[src/rtl/dvp_pattern_tx.sv]
// dvp_pattern_tx: OV7670-style DVP transmitter (RGB565, high byte first).
// Pixels come from an internal pattern generator (bars, gradient, solid)
// or from an external first-word-fall-through FIFO. Every output change
// except the pclk rising edge is made on a fall tick, so href and data are
// stable for the whole pclk-high phase.
module dvp_pattern_tx #(
    parameter int H_ACTIVE    = 640,
    parameter int V_ACTIVE    = 480,
    parameter int H_BLANK     = 144,
    parameter int VSYNC_LINES = 3,
    parameter int V_BACK      = 17,
    parameter int V_FRONT     = 10,
    parameter int PCLK_HALF   = 2,
    parameter int PCLK_GATE   = 1
) (
    input  logic        clk_100,
    input  logic        rst_n,
    input  logic        enable,
    input  logic [1:0]  mode,
    input  logic [15:0] solid_rgb,
    input  logic [15:0] pix_in,
    input  logic        pix_empty,
    output logic        pix_rd,
    output logic        dvp_pclk,
    output logic        dvp_href,
    output logic        dvp_vsync,
    output logic [7:0]  dvp_db,
    output logic        frame_done,
    output logic        underflow,
    output logic [15:0] frame_count
);

    // One line-time in pclk periods: two bytes per pixel plus blanking.
    localparam int LINE  = 2 * H_ACTIVE + H_BLANK;
    localparam int BAR_W = H_ACTIVE / 8;
    localparam int PW    = (PCLK_HALF > 2) ? $clog2(PCLK_HALF) : 1;

    typedef enum logic [2:0] {
        S_IDLE, S_VSYNC, S_VBACK, S_ACTIVE, S_HBLANK, S_VFRONT
    } state_t;

    state_t        st, nst;
    logic [PW-1:0] pre;
    logic          ph;        // 0: next tick raises pclk, 1: next tick is a fall tick
    logic          tick, rtick, ftick;

    logic [15:0]   per, n_per;        // pclk period within line-time / blanking
    logic [15:0]   line_cnt, n_line;  // line-times spent in VSYNC/VBACK/VFRONT
    logic [15:0]   x, n_x, y, n_y;
    logic          bph, n_bph;        // byte phase: 0 = pixel[15:8], 1 = pixel[7:0]
    logic          latch, last;

    logic [1:0]    mode_q;
    logic [15:0]   solid_q;
    logic [15:0]   pix_q;
    logic [15:0]   pat;
    logic [2:0]    bar;

    assign tick  = (pre == PW'(PCLK_HALF - 1));
    assign rtick = tick & ~ph;
    assign ftick = tick & ph;

    // Prescaler: alternating rise/fall ticks every PCLK_HALF cycles.
    always_ff @(posedge clk_100 or negedge rst_n) begin
        if (!rst_n) begin
            pre <= '0;
            ph  <= 1'b0;
        end else if (tick) begin
            pre <= '0;
            ph  <= ~ph;
        end else begin
            pre <= pre + PW'(1);
        end
    end

    // pclk: rises on rise ticks (only during href when gated), falls on fall ticks.
    always_ff @(posedge clk_100 or negedge rst_n) begin
        if (!rst_n) begin
            dvp_pclk <= 1'b0;
        end else if (rtick) begin
            dvp_pclk <= (PCLK_GATE != 0) ? dvp_href : 1'b1;
        end else if (ftick) begin
            dvp_pclk <= 1'b0;
        end
    end

    // Next-state and next-counter logic, evaluated for the coming fall tick.
    always_comb begin
        nst    = st;
        n_per  = per;
        n_line = line_cnt;
        n_x    = x;
        n_y    = y;
        n_bph  = bph;
        latch  = 1'b0;
        last   = 1'b0;
        case (st)
            S_IDLE: begin
                if (enable) begin
                    nst    = S_VSYNC;
                    n_per  = '0;
                    n_line = '0;
                    latch  = 1'b1;
                end
            end
            S_VSYNC: begin
                if (per == 16'(LINE - 1)) begin
                    n_per = '0;
                    if (line_cnt == 16'(VSYNC_LINES - 1)) begin
                        nst    = S_VBACK;
                        n_line = '0;
                    end else begin
                        n_line = line_cnt + 16'd1;
                    end
                end else begin
                    n_per = per + 16'd1;
                end
            end
            S_VBACK: begin
                if (per == 16'(LINE - 1)) begin
                    n_per = '0;
                    if (line_cnt == 16'(V_BACK - 1)) begin
                        nst    = S_ACTIVE;
                        n_line = '0;
                        n_x    = '0;
                        n_y    = '0;
                        n_bph  = 1'b0;
                    end else begin
                        n_line = line_cnt + 16'd1;
                    end
                end else begin
                    n_per = per + 16'd1;
                end
            end
            S_ACTIVE: begin
                if (!bph) begin
                    n_bph = 1'b1;
                end else begin
                    n_bph = 1'b0;
                    if (x == 16'(H_ACTIVE - 1)) begin
                        nst   = S_HBLANK;
                        n_per = '0;
                    end else begin
                        n_x = x + 16'd1;
                    end
                end
            end
            S_HBLANK: begin
                if (per == 16'(H_BLANK - 1)) begin
                    n_per = '0;
                    if (y == 16'(V_ACTIVE - 1)) begin
                        nst    = S_VFRONT;
                        n_line = '0;
                        last   = 1'b1;
                    end else begin
                        nst   = S_ACTIVE;
                        n_y   = y + 16'd1;
                        n_x   = '0;
                        n_bph = 1'b0;
                    end
                end else begin
                    n_per = per + 16'd1;
                end
            end
            S_VFRONT: begin
                if (per == 16'(LINE - 1)) begin
                    n_per = '0;
                    if (line_cnt == 16'(V_FRONT - 1)) begin
                        n_line = '0;
                        if (enable) begin
                            nst   = S_VSYNC;
                            latch = 1'b1;
                        end else begin
                            nst = S_IDLE;
                        end
                    end else begin
                        n_line = line_cnt + 16'd1;
                    end
                end else begin
                    n_per = per + 16'd1;
                end
            end
            default: nst = S_IDLE;
        endcase
    end

    // Internal pattern value for the pixel about to be launched.
    always_comb begin
        bar = 3'(n_x / 16'(BAR_W));
        pat = 16'h0000;
        case (mode_q)
            2'd0: begin
                case (bar)
                    3'd0:    pat = 16'hFFFF;
                    3'd1:    pat = 16'hFFE0;
                    3'd2:    pat = 16'h07FF;
                    3'd3:    pat = 16'h07E0;
                    3'd4:    pat = 16'hF81F;
                    3'd5:    pat = 16'hF800;
                    3'd6:    pat = 16'h001F;
                    default: pat = 16'h0000;
                endcase
            end
            2'd1:    pat = {n_y[4:0], n_x[5:0], n_x[4:0]};
            2'd2:    pat = solid_q;
            default: pat = 16'h0000;
        endcase
    end

    // State, counters and registered DVP outputs, all advanced on fall ticks.
    always_ff @(posedge clk_100 or negedge rst_n) begin
        if (!rst_n) begin
            st          <= S_IDLE;
            per         <= '0;
            line_cnt    <= '0;
            x           <= '0;
            y           <= '0;
            bph         <= 1'b0;
            mode_q      <= 2'd0;
            solid_q     <= '0;
            pix_q       <= '0;
            pix_rd      <= 1'b0;
            dvp_href    <= 1'b0;
            dvp_vsync   <= 1'b0;
            dvp_db      <= '0;
            frame_done  <= 1'b0;
            underflow   <= 1'b0;
            frame_count <= '0;
        end else begin
            pix_rd     <= 1'b0;
            frame_done <= 1'b0;
            if (ftick) begin
                st        <= nst;
                per       <= n_per;
                line_cnt  <= n_line;
                x         <= n_x;
                y         <= n_y;
                bph       <= n_bph;
                dvp_href  <= (nst == S_ACTIVE);
                dvp_vsync <= (nst == S_VSYNC);
                dvp_db    <= 8'h00;
                if (latch) begin
                    mode_q  <= mode;
                    solid_q <= solid_rgb;
                end
                // A fresh start from IDLE forgets old underflows; the set below
                // cannot coincide because VSYNC is never an active state.
                if (st == S_IDLE && nst == S_VSYNC)
                    underflow <= 1'b0;
                if (last) begin
                    frame_done  <= 1'b1;
                    frame_count <= frame_count + 16'd1;
                end
                if (nst == S_ACTIVE) begin
                    if (!n_bph) begin
                        if (mode_q == 2'd3) begin
                            if (pix_empty) begin
                                underflow <= 1'b1;
                                pix_q     <= 16'h0000;
                            end else begin
                                pix_rd <= 1'b1;
                                pix_q  <= pix_in;
                                dvp_db <= pix_in[15:8];
                            end
                        end else begin
                            pix_q  <= pat;
                            dvp_db <= pat[15:8];
                        end
                    end else begin
                        dvp_db <= pix_q[7:0];
                    end
                end
            end
        end
    end

endmodule

[config.mk]
export PLATFORM = asap7
export DESIGN_NAME = dvp_pattern_tx
export DESIGN_NICKNAME = d
export VERILOG_FILES = /design/src/rtl/dvp_pattern_tx.sv
export SDC_FILE = /design/constraint.sdc
export NUM_CORES = 1
export LEC_CHECK = 0
export BUFFER_PORTS_ARGS = -buffer_cell BUFx2_ASAP7_75t_R
export CELL_PAD_IN_SITES_DETAIL_PLACEMENT = 1
export CELL_PAD_IN_SITES_GLOBAL_PLACEMENT = 1
export CORE_MARGIN = 1
export CORE_UTILIZATION = 45
export CORNER = TC
export CTS_CLUSTER_SIZE = 40
export DETAILED_ROUTE_END_ITERATION = 16
export PLACE_DENSITY_LB_ADDON = 0.3
export SLEW_MARGIN = 20
export SYNTH_ARGS = -nofsm -noshare
export SYNTH_HDL_FRONTEND = slang
export SYNTH_SLANG_ARGS = --single-unit
[constraint.sdc]
# times in ps, capacitances in fF
create_clock -name clk_100 -period 699 [get_ports clk_100]
set_clock_uncertainty 5 [all_clocks]
set_input_delay 69.9 -clock clk_100 [delete_from_list [all_inputs] [get_ports clk_100]]
set_output_delay 69.9 -clock clk_100 [all_outputs]
set_load 5 [all_outputs]
; Word level (Yosys, flattened, before mapping)
; Cells that the tools add are included.
[totals]
register_bits = 126
latch_bits = 0
ram_bits = 0
rom_bits = 0
inputBits = 38
output_inout_bits = 30
elab_cells = 155
n_memories = 0
[classes]
addsub = 6
n_mul = 0
div = 1
magnitude_cmp = 0
n_eq_ne = 33
n_shift = 0
n_mux = 76
n_bitwise = 4
n_reduce_logical = 15
[op_table]
columns = operator, count
row1 = 16-bit two-way mux, 23
row2 = 16-bit case mux with 7 select lines, 1
row3 = 16-bit case mux with 3 select lines, 2
row4 = 16-bit by 1-bit adder with 16-bit output (second input constant), 5
row5 = 16-bit case mux with 5 select lines, 1
row6 = 16-bit case mux with 4 select lines, 1
row7 = 8-bit two-way mux, 6
row8 = 3-bit two-way mux, 11
row9 = 16-bit case mux with 2 select lines, 1
row10 = 1-bit two-way mux, 27
row11 = 2-bit inequality test (second input constant), 10
row12 = 3-bit case mux with 6 select lines, 1
row13 = 16-bit by 7-bit divider with 16-bit output (second input constant), 1
row14 = 16-bit by 10-bit equality test with 1-bit output (second input constant), 1
row15 = 16-bit by 11-bit equality test with 1-bit output (second input constant), 1
row16 = 16-bit by 2-bit equality test with 1-bit output (second input constant), 1
row17 = 16-bit by 4-bit equality test with 1-bit output (second input constant), 1
row18 = 16-bit by 5-bit equality test with 1-bit output (second input constant), 1
row19 = 16-bit by 8-bit equality test with 1-bit output (second input constant), 1
row20 = 16-bit by 9-bit equality test with 1-bit output (second input constant), 1
row21 = 3-bit by 2-bit equality test with 1-bit output (second input constant), 5
row22 = 3-bit equality test (second input constant), 5
row23 = 3-bit by 1-bit equality test with 1-bit output (second input constant), 3
row24 = 8-bit AND reduction, 1
row25 = other kinds (18), 24

; Logic depth before layout (Yosys ltp)
; Gate-level depths: netlist of the first run.
[logic_depth]
depth_word = 11
mapped_depth = 20
depth_no_buf = 17

; Least setup slack after synthesis of the first run
; OpenSTA, ideal clock, no wires.
[synth_path]
kind = reg-to-reg
startpoint = register y[0]
endpoint = register pix_q[0]
setup_time_ps = 27.9
t_arrival_ps = 693.3
path_slack_ps = -27.2
stages_incl_launch_ff = 19
n_path_buf = 1
synth_period_minus_slack_ps = 726.2
path_cell_list = DFFASRHQNx1 OR4x1 OR5x1 OA211x2 AO21x2 BUFx6f AO31x2 OA211x2 AO21x1 AO33x2 AND2x4 AND5x1 OR5x1 NAND2x2 AND4x1 AOI221x1 AND3x1 AO211x2 AOI22x1
[synth_via]
elab_chain_cells = 9
word_cells_on_any_way = 24
classes_between = div (1) / eq/ne (8) / mux (12) / bitwise (1) / reduce/logical (2)
[synth_lines]
columns = element, line
row1 = start: declaration, 49  ; logic [15:0] x, n_x, y, n_y;
row2 = start signal: assignment, 237  ; y <= n_y;
row3 = 16-bit by 9-bit equality test with 1-bit output (*), 151  ; if (y == 16'(V_ACTIVE - 1)) begin
row4 = 16-bit two-way mux, 151
row5 = 16-bit two-way mux, 149  ; if (per == 16'(H_BLANK - 1)) begin
row6 = 16-bit case mux with 3 select lines, 97  ; case (st)
row7 = 16-bit by 7-bit divider with 16-bit output, 189  ; bar = 3'(n_x / 16'(BAR_W));
row8 = 3-bit equality test (tied with other cells), 193  ; case (bar)
row9 = 16-bit case mux with 7 select lines, 193
row10 = 16-bit case mux with 3 select lines, 191  ; case (mode_q)
row11 = 8-bit two-way mux, 256  ; if (mode_q == 2'd3) begin
row12 = end signal: assignment, 262  ; pix_q <= pix_in;
row13 = end signal: assignment, 266  ; pix_q <= pat;
row14 = end: declaration, 55  ; logic [15:0] pix_q;
; Every way passes the cells marked *; elsewhere a longest branch is shown, timed or not.
; A chain may end at the register's enable or synchronous reset.

; Worst setup path in the final report of the first run
[layout_path]
startpoint = register y[3]
endpoint = register dvp_db[4]
[layout_via]
elab_chain_cells = 11
word_cells_on_any_way = 27
classes_between = div (1) / eq/ne (8) / mux (17) / reduce/logical (1)
[layout_lines]
columns = element, line
row1 = 16-bit by 9-bit equality test with 1-bit output (*), 151
row2 = 16-bit two-way mux, 151
row3 = 16-bit two-way mux, 149
row4 = 16-bit case mux with 3 select lines, 97
row5 = 16-bit by 7-bit divider with 16-bit output, 189
row6 = 3-bit equality test (tied with other cells), 193
row7 = 16-bit case mux with 7 select lines, 193
row8 = 16-bit case mux with 3 select lines, 191
row9 = 8-bit two-way mux, 256
row10 = 8-bit two-way mux, 255  ; if (!n_bph) begin
row11 = 8-bit two-way mux (*), 254  ; if (nst == S_ACTIVE) begin
row12 = end signal: assignment, 263  ; dvp_db <= pix_in[15:8];
row13 = end signal: assignment, 267  ; dvp_db <= pat[15:8];
row14 = end signal: assignment, 270  ; dvp_db <= pix_q[7:0];
row15 = end: declaration, 27  ; output logic [7:0] dvp_db,
; Every way passes the cells marked *; elsewhere a longest branch is shown, timed or not. The select of a mux whose other input is x is not followed.

==> Implementation_results.wiki, run 1 <==
{| class="wikitable"
! Metric !! Value
|-
| Number of cells produced by synthesis || 954
|-
| Count of boundary I/O pins || 68
|-
| Antenna diodes || 0
|-
| Period Utilization, post-route || 99.55%
|-
| Insertion delay to the later sink of the worst-skew pair || 86 ps
|-
| Path type of the worst min-delay path || in2async
|-
| Residual antenna-violating net count after detailed routing || 0
|-
| Synth Warn # || 1
|-
| Final routed wirelength across all metal layers || 2.932 mm
|-
| Net switching power of the design || 0.1559 mW
|-
| Number of global-route vias before repair || 9,577
|-
| Overall die height || 18.94 µm
|-
| Final hold violations || 0
|-
| CP Max Fanout || 6
|-
| Cell internal pwr || 0.3282 mW
|-
| Leading register cell type out of synthesis || DFFASRHQNx1_ASAP7_75t_R
|-
| PortBufs || 67
|-
| Distinct cell type count of the synthesized netlist || 43
|-
| Combinational Power Share || 17.7%
|-
| Clk sink count || 126
|-
| Power per Cell Area || 3091 mW/mm²
|-
| Type of origin of the critical path || flip-flop
|-
| Data arrival, critical path || 768 ps
|-
| Total vias in the final route || 10,060
|-
| Transition time at the pin with the least slew margin || 235.0 ps
|-
| Worst R2R Start || y[3]$_DFFE_PN0P_
|-
| Effective utilization at floorplan || 45.66%
|-
| Overall fraction of global-route tracks in use || 9.926%
|-
| CTS tree || done
|-
| Leakage power summed over all cells || 147.1 nW
|-
| Post-Place Setup Slack || -0.4833 ps
|-
| Relative area change from synthesis to final layout || 21.25%
|-
| Setup slack after layout || 3.174 ps
|-
| Floorplan core area || 282.9 µm²
|-
| Fill cell total of the finished layout || 2,055
|-
| Post-layout util || 55.36%
|-
| Average wire per standard cell || 2.122 µm
|-
| Final layout net count || 1,283
|-
| Max Buffers Root-to-Sink || 2
|-
| Site Rows || 62
|-
| Overall die area || 358.8 µm²
|-
| Number of setup violations in the final report || 0
|-
| Sequential group share of total power || 34.1%
|-
| Result of the run || finished clean
|-
| Clock H-tree levels || 4
|-
| Area contributors post-synth || DFFASRHQNx1_ASAP7_75t_R (37%), NAND2x1_ASAP7_75t_R (5.4%), OR3x1_ASAP7_75t_R (4.7%)
|-
| Clock-pin slew on the worst setup and hold paths || 17 ps
|-
| Required @ worst endpoint || 771 ps
|-
| Crit Path Category || reg2reg
|-
| R2r endpoint || dvp_db[4]$_DFFE_PN0P_
|-
| Global-route wire length before repair || 4.705 mm
|-
| Drt via density || 7.280
|-
| Flop and latch count out of synthesis || 126
|-
| 1st-pass router iterations || 4
|-
| Setup repair after global routing missed its margin || true
|-
| Area of the mapped netlist || 129.2 µm²
|-
| Sequential cell area fraction in the yosys report || 36.97%
|-
| HPWL after detailed placement || 2.173 mm
|-
| Start point of the critical path || y[3]$_DFFE_PN0P_
|-
| Total congestion overflow after global routing || 0
|-
| DRC violations left || 0
|-
| Switching share of power || 32.20%
|-
| Number of design-rule violations left by the first detailed-router iteration || 280
|-
| Share of total power in the clock network || 48.2%
|-
| R2R setup slack || 3 ps
|-
| R2R depth || 18
|-
| Cell at the root of the clock tree || BUFx4_ASAP7_75t_R
|-
| Max-cap violations || 0
|-
| Highest clock rate || 1.437 GHz
|-
| Cell accounting for the most synthesized area || DFFASRHQNx1_ASAP7_75t_R
|-
| Count of final max-slew check failures || 0
|-
| Termination of the worst setup path || dvp_db[4]$_DFFE_PN0P_
|-
| Share of async-settable or async-resettable flops after synthesis || 100.0%
|-
| Final worst path period need || 695.8 ps
|-
| Synthesized area per cell || 0.1354 µm²
|-
| Area share of the largest cell type after synthesis || 36.97%
|-
| Die width || 18.94 µm
|-
| Maximum number of pins on one net before global-route repair || 97
|-
| Capturing element type of the critical path || flip-flop
|-
| TritonCTS buffer count || 17
|-
| Ratio of cells with drive above 1 in the final layout || 34.90%
|-
| Worst-case vdd ir drop || 1.371 mV
|-
| Placer Congestion || 0.5962
|-
| Relative slew slack || 26.56%
|}
routing by layer:
metal	vias to the layer above	wire, µm	global-route usage [%]
M6	0	0	0
M2	5689	1159	23.62
M7	-	0	0
M4	58	199	1.753
M5	0	64	2.252
M3	451	1508	20.68
M1	3863	-	-
critical path, cell delays in order (launching register included):
cell and delay [ps]:
DFFASRHQNx1_ASAP7_75t_R 63, OR4x1_ASAP7_75t_R 45, OR5x1_ASAP7_75t_R 46, OA211x2_ASAP7_75t_R 40, AO21x2_ASAP7_75t_R 37, AO32x2_ASAP7_75t_R 50, NAND2x1_ASAP7_75t_R 28, OA31x2_ASAP7_75t_R 32
AO33x2_ASAP7_75t_R 38, NAND2x1_ASAP7_75t_R 16, BUFx3_ASAP7_75t_R 24, AND2x2_ASAP7_75t_R 21, OA211x2_ASAP7_75t_R 43, AO21x2_ASAP7_75t_R 35, OR3x1_ASAP7_75t_R 29, OA211x2_ASAP7_75t_R 38
OA21x2_ASAP7_75t_R 25, AO21x2_ASAP7_75t_R 31, OA22x2_ASAP7_75t_R 30
final cells by class:
cell class,count,area (µm²),area share [%]
multi-input cells,697,74.61,47.63
flip-flops and latches,126,47.76,30.49
repair buffers,187,15.67,10.01
tie cells,126,5.511,3.518
clock buffers,21,4.155,2.653
inverters,90,3.937,2.513
well taps,124,3.616,2.308
clock inverters,11,1.385,0.8842
power groups by stage:
stage / clock (mW) / combinational, mW / sequential (mW)
finish: 0.233 / 0.0856 / 0.165
global route: 0.243 / 0.0897 / 0.166
CTS: 0.236 / 0.0850 / 0.165
detailed placement: 0 / 0.0828 / 0.169
global placement: 0 / 0.0821 / 0.168
floorplan: 0 / 0.0651 / 0.168
cells in the final DEF, fill, tap and decap left out, types with 12 or more instances in the layout:
cell and instances:
DFFASRHQNx1_ASAP7_75t_R 126, TIEHIx1_ASAP7_75t_R 126, BUFx3_ASAP7_75t_R 92, INVx1_ASAP7_75t_R 90, BUFx2_ASAP7_75t_R 85, NAND2x1_ASAP7_75t_R 80, OR3x1_ASAP7_75t_R 67, AO21x1_ASAP7_75t_R 66
AND3x1_ASAP7_75t_R 57, NOR2x1_ASAP7_75t_R 50, AND2x2_ASAP7_75t_R 50, OA21x2_ASAP7_75t_R 36, OR2x2_ASAP7_75t_R 34, OAI21x1_ASAP7_75t_R 29, OR4x1_ASAP7_75t_R 25, XNOR2x2_ASAP7_75t_R 21
AOI21x1_ASAP7_75t_R 19, BUFx10_ASAP7_75t_R 19, OA211x2_ASAP7_75t_R 16, AND4x1_ASAP7_75t_R 15, XOR2x2_ASAP7_75t_R 12, AOI22x1_ASAP7_75t_R 12
cell families (layout without fill, tap and decap cells):
logic type / count (synthesis) / after routing / synth area share [%]
buffers and inverters: 131 / 309 / 5.428
DFF: 126 / 126 / 36.97
and+or+nand+nor: 407 / 407 / 28.83
xor gates and xnor gates: 33 / 33 / 4.097
other: 1 / 126 / 0.03386
adders and majority gates: 1 / 1 / 0.1016
AOI/OAI and AO/OA: 255 / 256 / 24.53
Yosys cell counts (all sizes together), types with 8 or more instances:
master,count
DFFASRHQN,126
INV,90
NAND2,84
AO21,70
OR3,69
AND3,57
AND2,52
NOR2,50
BUF,41
OA21,36
OR2,34
OAI21,29
OR4,26
XNOR2,21
AOI21,19
AND4,16
OA211,16
AO221,12
AO32,12
AOI22,12
XOR2,12
AND5,9
AO31,8
flip-flops by register name (all words and copies together) (netlist names), 2 cells and up:
signal	cells
solid_q	16
pix_q	8
y	16
frame_count	16
line_cnt	16
x	16
dvp_db	8
mode_q	2
per	16
st	3
worst min path at each step:
stage / start / to / slack (ps) / cells after the start
finish: rst_n / ph$_DFFE_PN0P_ / 3 / 2
global route: pix_empty / underflow$_DFFE_PN0P_ / 0.3 / 2
CTS: pix_empty / underflow$_DFFE_PN0P_ / 3 / 2
detailed placement: pix_q[3]$_DFFE_PN0P_ / pix_q[3]$_DFFE_PN0P_ / 55 / 1
global placement: pix_q[0]$_DFFE_PN0P_ / pix_q[0]$_DFFE_PN0P_ / 55 / 1
floorplan: rst_n / bph$_DFFE_PN0P_ / 44 / 0
metrics by stage:
step	hold slack, ps	instance area, µm²	power (mW)	TNS [ps]	instances
CTS	2.917	155.2	0.4862	0	1369
finish	3.197	156.6	0.4842	0	1382
global route	0.2697	156.6	0.4992	-124.1	1382
floorplan	43.74	134.7	0.2327	-68.54	1079
detailed placement	54.83	148.0	0.2514	-1.544	1316
global placement	54.92	148.0	0.2502	0	1316
what timing repair did:
item,CTS,global route
endpoints found under the setup margin,13,16
hold buffers,19,0
setup buffers,2,12
hold endpoints to repair,48,0
pin swaps,2,9
cloned,0,1
resized for setup,2,8
Power figures use the tool's default switching activity.
==> run 2, diff against run 1 <==
--- a/config.mk
+++ b/config.mk
@@ -5,11 +5,12 @@
 export SDC_FILE = /design/constraint.sdc
 export NUM_CORES = 1
 export LEC_CHECK = 0
+export ABC_AREA = 1
 export BUFFER_PORTS_ARGS = -buffer_cell BUFx2_ASAP7_75t_R
 export CELL_PAD_IN_SITES_DETAIL_PLACEMENT = 1
 export CELL_PAD_IN_SITES_GLOBAL_PLACEMENT = 1
 export CORE_MARGIN = 1
-export CORE_UTILIZATION = 45
+export CORE_UTILIZATION = 44
 export CORNER = TC
 export CTS_CLUSTER_SIZE = 40
 export DETAILED_ROUTE_END_ITERATION = 16
==> run 2 against run 1 <==
  * The flow now finishes with violations (negative setup slack)
  * Power grew 8.9%
  * Flip-flop and latch count unchanged
  * Critical path depth rose by 17
  * Global-route usage up 0.12 points
  * Wire length grew 0.20%
  * Design area rose by 5.3%
  * Highest routed layer unchanged
==> Implementation_results.wiki, run 2 <==
{| class="wikitable"
! Metric !! Value
|-
| Switching share of power || 34.87%
|-
| Worst R2R Start || y[6]$_DFFE_PN0P_
|-
| HPWL after detailed placement || 2.205 mm
|-
| Number of design-rule violations left by the first detailed-router iteration || 179
|-
| Total vias in the final route || 10,320
|-
| Area share of the largest cell type after synthesis || 36.60%
|-
| Site Rows || 63
|-
| Flop and latch count out of synthesis || 126
|-
| Most frequent standard cell in the layout excluding fill and tap cells || BUFx3_ASAP7_75t_R
|-
| Highest-count cells in the layout ignoring fill and taps || BUFx3_ASAP7_75t_R (167), INVx1_ASAP7_75t_R (162), NOR2x1_ASAP7_75t_R (134)
|-
| Number of setup violations in the final report || 16
|-
| Floorplan core area || 292.1 µm²
|-
| Relative area change from synthesis to final layout || 26.39%
|-
| Final worst path period need || 809.6 ps
|-
| Final layout net count || 1,471
|-
| Net switching power of the design || 0.1838 mW
|-
| Setup repair after global routing missed its margin || true
|-
| Non-filler instance count after layout || 1,571
|-
| Count of boundary I/O pins || 68
|-
| Area contributors post-synth || DFFASRHQNx1_ASAP7_75t_R (37%), NOR2x1_ASAP7_75t_R (9.0%), NAND2x1_ASAP7_75t_R (7.0%)
|-
| Leading register cell type out of synthesis || DFFASRHQNx1_ASAP7_75t_R
|-
| Cell internal pwr || 0.3432 mW
|-
| Clock H-tree levels || 4
|-
| Post-DP Area || 155.9 µm²
|-
| Worst-case vdd ir drop || 1.390 mV
|-
| Final hold violations || 0
|-
| Maximum number of pins on one net before global-route repair || 127
|-
| Overall die area || 369.5 µm²
|-
| Drt via density || 6.572
|-
| Required @ worst endpoint || 757 ps
|-
| Max Buffers Root-to-Sink || 2
|-
| Share of async-settable or async-resettable flops after synthesis || 100.0%
|-
| Count of final max-slew check failures || 0
|-
| Final routed wirelength across all metal layers || 2.938 mm
|-
| Setup slack after layout || -110.6 ps
|-
| Sequential group share of total power || 34.4%
|-
| Hold_sp || solid_rgb[4]
|-
| Combinational Power Share || 22.1%
|-
| Overall die height || 19.22 µm
|-
| Insertion delay to the later sink of the worst-skew pair || 86 ps
|-
| CP Max Fanout || 5
|-
| Cell count of the worst hold path || 2
|-
| Cell types with the highest counts after synthesis || INVx1_ASAP7_75t_R (177), NOR2x1_ASAP7_75t_R (135), DFFASRHQNx1_ASAP7_75t_R (126)
|-
| Number of global-route vias before repair || 10,350
|-
| Synthesized area per cell || 0.1231 µm²
|-
| 1st-pass router iterations || 4
|-
| Number of cells after detailed placement || 1,504
|-
| Clk sink count || 126
|-
| Path type of the worst min-delay path || in2reg
|-
| Violated checks || negative setup slack
|-
| Max-cap violations || 0
|-
| Length of routed M4 wiring || 182 µm
|-
| Antenna diodes || 0
|-
| Critical-path cell with the highest stage delay || DFFASRHQNx1_ASAP7_75t_R
|-
| Cell with the most instances after synthesis || INVx1_ASAP7_75t_R
|-
| R2r endpoint || pix_q[2]$_DFFE_PN0P_
|-
| Power per Cell Area || 3196 mW/mm²
|-
| R2R setup slack || -111 ps
|-
| Overall fraction of global-route tracks in use || 10.05%
|-
| Global-route wire length before repair || 4.846 mm
|-
| Capturing element type of the critical path || flip-flop
|-
| Ratio of cells with drive above 1 in the final layout || 31.56%
|-
| Average wire per standard cell || 1.870 µm
|-
| TritonCTS buffer count || 17
|-
| Residual antenna-violating net count after detailed routing || 0
|-
| PortBufs || 67
|-
| Data arrival, critical path || 867 ps
|-
| Synth Warn # || 1
|-
| Maximum single-stage delay on the critical path || 61 ps
|-
| Crit Path Category || reg2reg
|-
| Period Utilization, post-route || 115.8%
|-
| Leakage power summed over all cells || 156.5 nW
|-
| Distinct cell type count of the synthesized netlist || 37
|-
| Area of the mapped netlist || 130.5 µm²
|-
| Number of cells produced by synthesis || 1,060
|-
| Result of the run || finished, violations left
|-
| Transition time at the pin with the least slew margin || 229.1 ps
|-
| Cell at the root of the clock tree || BUFx4_ASAP7_75t_R
|-
| Type of origin of the critical path || flip-flop
|-
| Placer Congestion || 0.5753
|-
| Worst hold-check slack || 4.764 ps
|-
| Relative slew slack || 28.41%
|-
| Cell accounting for the most synthesized area || DFFASRHQNx1_ASAP7_75t_R
|-
| DRC violations left || 0
|-
| End point of the worst hold path || solid_q[4]$_DFFE_PN0P_
|-
| Die width || 19.22 µm
|-
| M2 routed wirelength after detailed routing || 1.109 mm
|-
| Share of total power in the clock network || 43.5%
|-
| Highest clock rate || 1.235 GHz
|-
| Detail Route M3 WL || 1.569 mm
|-
| CTS tree || done
|-
| Clock-pin slew on the worst setup and hold paths || 18 ps
|-
| Sequential cell area fraction in the yosys report || 36.60%
|-
| Post-layout util || 56.47%
|-
| Post-Place Setup Slack || -122.8 ps
|-
| Worst path most repeated cell || OAI21x1_ASAP7_75t_R
|-
| Effective utilization at floorplan || 44.68%
|-
| Post-route cell area || 164.9 µm²
|-
| R2R depth || 35
|-
| Total congestion overflow after global routing || 0
|}
run 2: cell count changes after synthesis, moves of 30 or more:
cell,previous run,this run
OAI21x1_ASAP7_75t_R,29,60
OR3x1_ASAP7_75t_R,69,14
AO21x1_ASAP7_75t_R,67,97
INVx1_ASAP7_75t_R,90,177
OR2x2_ASAP7_75t_R,34,2
AOI21x1_ASAP7_75t_R,19,49
NOR2x1_ASAP7_75t_R,50,135
run 2: power by group through the flow:
stage | clock, mW | sequential, mW | combinational, mW
2_1_floorplan | 0 | 0.186 | 0.0754
4_1_cts | 0.232 | 0.181 | 0.115
3_5_place_dp | 0 | 0.185 | 0.110
6_report | 0.230 | 0.181 | 0.116
3_3_place_gp | 0 | 0.184 | 0.109
5_1_grt | 0.239 | 0.182 | 0.123
run 2: kinds of logic after synthesis:
| family | after synthesis | share of synthesized area (%) |
|---|---|---|
| DFF | 126 | 36.60 |
| other | 1 | 0.03352 |
| xor gates and xnor gates | 20 | 2.458 |
| and+or+nand+nor | 428 | 30.51 |
| buffers and inverters | 216 | 8.245 |
| AOI/OAI and AO/OA | 269 | 22.15 |
run 2: how the worst max path moves through the flow:
stage	endpoint	start	slack (ps)	cells past startpoint
after floorplan	pix_q[0]$_DFFE_PN0P_	per[4]$_DFFE_PN0P_	-126	35
after global placement	pix_q[1]$_DFFE_PN0P_	y[4]$_DFFE_PN0P_	-102	35
after detailed placement	pix_q[2]$_DFFE_PN0P_	y[4]$_DFFE_PN0P_	-123	33
after CTS	pix_q[2]$_DFFE_PN0P_	y[6]$_DFFE_PN0P_	-113	33
after global routing	dvp_db[4]$_DFFE_PN0P_	y[6]$_DFFE_PN0P_	-149	34
final	pix_q[2]$_DFFE_PN0P_	y[6]$_DFFE_PN0P_	-111	35
run 2: worst max-delay path, delay by kind of cell (launching register included):
kind	cells	cell delay [ps]
buffers and inverters	5	65
AND/OR/NAND/NOR	13	245
AO/OA/AOI/OAI	16	367
XOR/XNOR	1	33
flip-flops	1	61
run 2: cell type report:
cell class | count | area (µm²)
multi-input combinational | 717 | 72.42
inverter | 191 | 8.865
clock inverter | 12 | 1.691
tap | 126 | 3.674
tie | 126 | 5.511
sequential | 126 | 47.76
clock buffer | 19 | 3.776
timing repair buffer | 254 | 21.24
fill | 2238 | 127.2
run 2: per-layer routing:
layer,up-vias,share of wire (%),GRT usage [%]
M1,4049,-,-
M2,5773,38,22.33
M3,427,53,22.37
M4,75,6.2,1.602
M5,0,2.6,2.278
M6,0,0,0
M7,-,0,0
run 2: what timing repair did:
item,CTS,global route
endpoints found under the setup margin,18,19
setup buffers,13,6
pin swaps,11,8
endpoints found under the hold margin,16,1
gates cloned,0,0
hold buffers,16,1
resized for setup,8,11
run 2: stage by stage:
stage | TNS, ps | power, mW
2_1_floorplan | -1816 | 0.2616
3_3_place_gp | -1464 | 0.2934
3_5_place_dp | -1793 | 0.2951
4_1_cts | -1646 | 0.5285
5_1_grt | -2239 | 0.5438
6_report | -1586 | 0.5271
==> run 3, diff against run 2 <==
--- a/config.mk
+++ b/config.mk
@@ -7,13 +7,12 @@
 export LEC_CHECK = 0
 export ABC_AREA = 1
 export BUFFER_PORTS_ARGS = -buffer_cell BUFx2_ASAP7_75t_R
-export CELL_PAD_IN_SITES_DETAIL_PLACEMENT = 1
-export CELL_PAD_IN_SITES_GLOBAL_PLACEMENT = 1
 export CORE_MARGIN = 1
-export CORE_UTILIZATION = 44
+export CORE_UTILIZATION = 55
 export CORNER = TC
 export CTS_CLUSTER_SIZE = 40
 export DETAILED_ROUTE_END_ITERATION = 16
+export GPL_TIMING_DRIVEN = 0
 export PLACE_DENSITY_LB_ADDON = 0.3
 export SLEW_MARGIN = 20
 export SYNTH_ARGS = -nofsm -noshare
==> run 3 against run 2 <==
  * The run still ends with negative setup slack unresolved
  * Die area down 18%
  * Critical path depth down 4
  * Critical path type unchanged
  * Register-to-register slack worse by 34 ps
==> Implementation_results.wiki, run 3 (synthesized netlist as in run 2, its figures left out) <==
{| class="wikitable"
! Metric !! Value
|-
| 1st-pass router iterations || 4
|-
| Overall die area || 302.9 µm²
|-
| Global-route wire length before repair || 4.206 mm
|-
| Number of design-rule violations left by the first detailed-router iteration || 208
|-
| CTS tree || done
|-
| Transition time at the pin with the least slew margin || 99.61 ps
|-
| HPWL after detailed placement || 1.917 mm
|-
| Data arrival, critical path || 901 ps
|-
| Detail Route M3 WL || 1.387 mm
|-
| Post-DP Area || 145.2 µm²
|-
| Count of final max-slew check failures || 0
|-
| M2 routed wirelength after detailed routing || 921 µm
|-
| TNS Setup || -2060 ps
|-
| Violated checks || negative setup slack
|-
| Final worst path period need || 843.5 ps
|-
| Count of boundary I/O pins || 68
|-
| CP Max Fanout || 6
|-
| Required @ worst endpoint || 757 ps
|-
| Highest clock rate || 1.186 GHz
|-
| Final hold violations || 0
|-
| R2R depth || 31
|-
| Drt via density || 6.665
|-
| Cell at the root of the clock tree || BUFx4_ASAP7_75t_R
|-
| Period Utilization, post-route || 120.7%
|-
| Effective utilization at floorplan || 56.28%
|-
| Max Buffers Root-to-Sink || 2
|-
| Type of origin of the critical path || flip-flop
|-
| DRC violations left || 0
|-
| Highest-count cells in the layout ignoring fill and taps || INVx1_ASAP7_75t_R (163), NOR2x1_ASAP7_75t_R (133), DFFASRHQNx1_ASAP7_75t_R (126), TIEHIx1_ASAP7_75t_R (126), BUFx2_ASAP7_75t_R (105)
|-
| Average wire per standard cell || 1.730 µm
|-
| Worst path most repeated cell || OAI21x1_ASAP7_75t_R
|-
| Result of the run || finished, violations left
|-
| Overall die height || 17.40 µm
|-
| Die width || 17.40 µm
|-
| Crit Path Category || reg2reg
|-
| Critical-path cell with the highest stage delay || DFFASRHQNx1_ASAP7_75t_R
|-
| Clock-pin slew on the worst setup and hold paths || 19 ps
|-
| Total congestion overflow after global routing || 0
|-
| Total vias in the final route || 9,958
|-
| Worst hold-check slack || 5.289 ps
|-
| Relative slew slack || 68.87%
|-
| Clock H-tree levels || 4
|-
| Number of global-route vias before repair || 9,189
|-
| Ratio of cells with drive above 1 in the final layout || 28.65%
|-
| Site Rows || 56
|-
| Placer Congestion || 0.5870
|-
| Antenna diodes || 0
|-
| Capturing element type of the critical path || flip-flop
|-
| Final routed wirelength across all metal layers || 2.585 mm
|-
| Overall fraction of global-route tracks in use || 10.38%
|-
| TritonCTS buffer count || 17
|-
| R2r endpoint || pix_q[3]$_DFFE_PN0P_
|-
| Path type of the worst min-delay path || in2async
|-
| Floorplan core area || 231.9 µm²
|-
| Leakage power summed over all cells || 144.7 nW
|-
| Residual antenna-violating net count after detailed routing || 0
|-
| Number of cells after detailed placement || 1,367
|-
| Relative area change from synthesis to final layout || 22.47%
|-
| Clk sink count || 126
|-
| Number of setup violations in the final report || 17
|-
| Setup repair after global routing missed its margin || true
|-
| Setup slack after layout || -144.5 ps
|-
| Worst R2R Start || y[11]$_DFFE_PN0P_
|-
| R2R setup slack || -144 ps
|-
| PortBufs || 67
|-
| Insertion delay to the later sink of the worst-skew pair || 86 ps
|-
| Power per Cell Area || 3162 mW/mm²
|-
| Maximum single-stage delay on the critical path || 75 ps
|-
| Post-route cell area || 159.8 µm²
|-
| Kind of cell adding the most delay to the critical path || compound AO/OA/AOI/OAI gates
|-
| Worst-case vdd ir drop || 2.243 mV
|-
| Max-cap violations || 0
|-
| Final layout net count || 1,407
|-
| Most frequent standard cell in the layout excluding fill and tap cells || INVx1_ASAP7_75t_R
|-
| Length of routed M4 wiring || 205 µm
|-
| Maximum number of pins on one net before global-route repair || 40
|-
| Non-filler instance count after layout || 1,494
|-
| Buffer and inverter count on the worst path || 3
|}
[run 3: changes by cell type in the layout (fill, tap and decap cells not counted), sizes merged]
cell,previous run,this run
BUF,273,208
CKINVDC,2,4
[run 3: worst max path at each step]
stage	end	start	slack, ps	cells past startpoint
after floorplan	pix_q[0]$_DFFE_PN0P_	per[4]$_DFFE_PN0P_	-126	35
after global placement	pix_q[0]$_DFFE_PN0P_	per[4]$_DFFE_PN0P_	-195	35
after detailed placement	pix_q[0]$_DFFE_PN0P_	per[6]$_DFFE_PN0P_	-206	36
after CTS	pix_q[3]$_DFFE_PN0P_	per[15]$_DFFE_PN0P_	-146	32
after global routing	pix_q[3]$_DFFE_PN0P_	y[11]$_DFFE_PN0P_	-180	34
final	pix_q[3]$_DFFE_PN0P_	y[11]$_DFFE_PN0P_	-144	31
[run 3: worst min-delay path: cells and delay by family]
family / cells / cell delay (ps)
buffers and inverters: 3 / 55
[run 3: through the flow]
stage | power [mW] | setup slack (ps) | utilization, %
after floorplan | 0.2616 | -125.8 | -
after global placement | 0.2781 | -195.3 | 62.18
after detailed placement | 0.2807 | -206.1 | 62.61
after CTS | 0.5036 | -145.7 | 67.26
after global routing | 0.5197 | -180.1 | 68.93
final | 0.5054 | -144.5 | 68.93
[run 3: where the power goes]
part | internal [mW] | switching (mW) | total (mW)
registers | 0.166 | 0.0174 | 0.183
logic | 0.0454 | 0.0558 | 0.101
clock network | 0.114 | 0.106 | 0.221
total | 0.326 | 0.180 | 0.505
[run 3: final cells by class]
cell class / instances / area, µm²
tie cells: 126 / 5.511
clock buffers: 18 / 3.441
clock inverters: 14 / 2.347
fillers: 1193 / 72.05
repair buffers: 165 / 14.03
inverters: 191 / 8.850
well taps: 112 / 3.266
plain buffers: 25 / 2.158
multi-input cells: 717 / 72.46
flip-flops and latches: 126 / 47.76
[run 3: metal layers]
layer | track usage [%] | vias up | share of wire, %
M7 | 0 | - | 0
M1 | - | 3921 | -
M6 | 0 | 0 | 0.039
M2 | 23.62 | 5404 | 36
M4 | 1.809 | 83 | 7.9
M5 | 2.607 | 2 | 2.6
M3 | 22.42 | 548 | 54
[run 3: repair_timing]
action / CTS / global route
cloned: 0 / 0
resized for setup: 7 / 15
endpoints found under the hold margin: 27 / 10
setup buffers: 45 / 30
setup endpoints to repair: 18 / 19
hold buffers: 10 / 10
pin swaps: 39 / 46
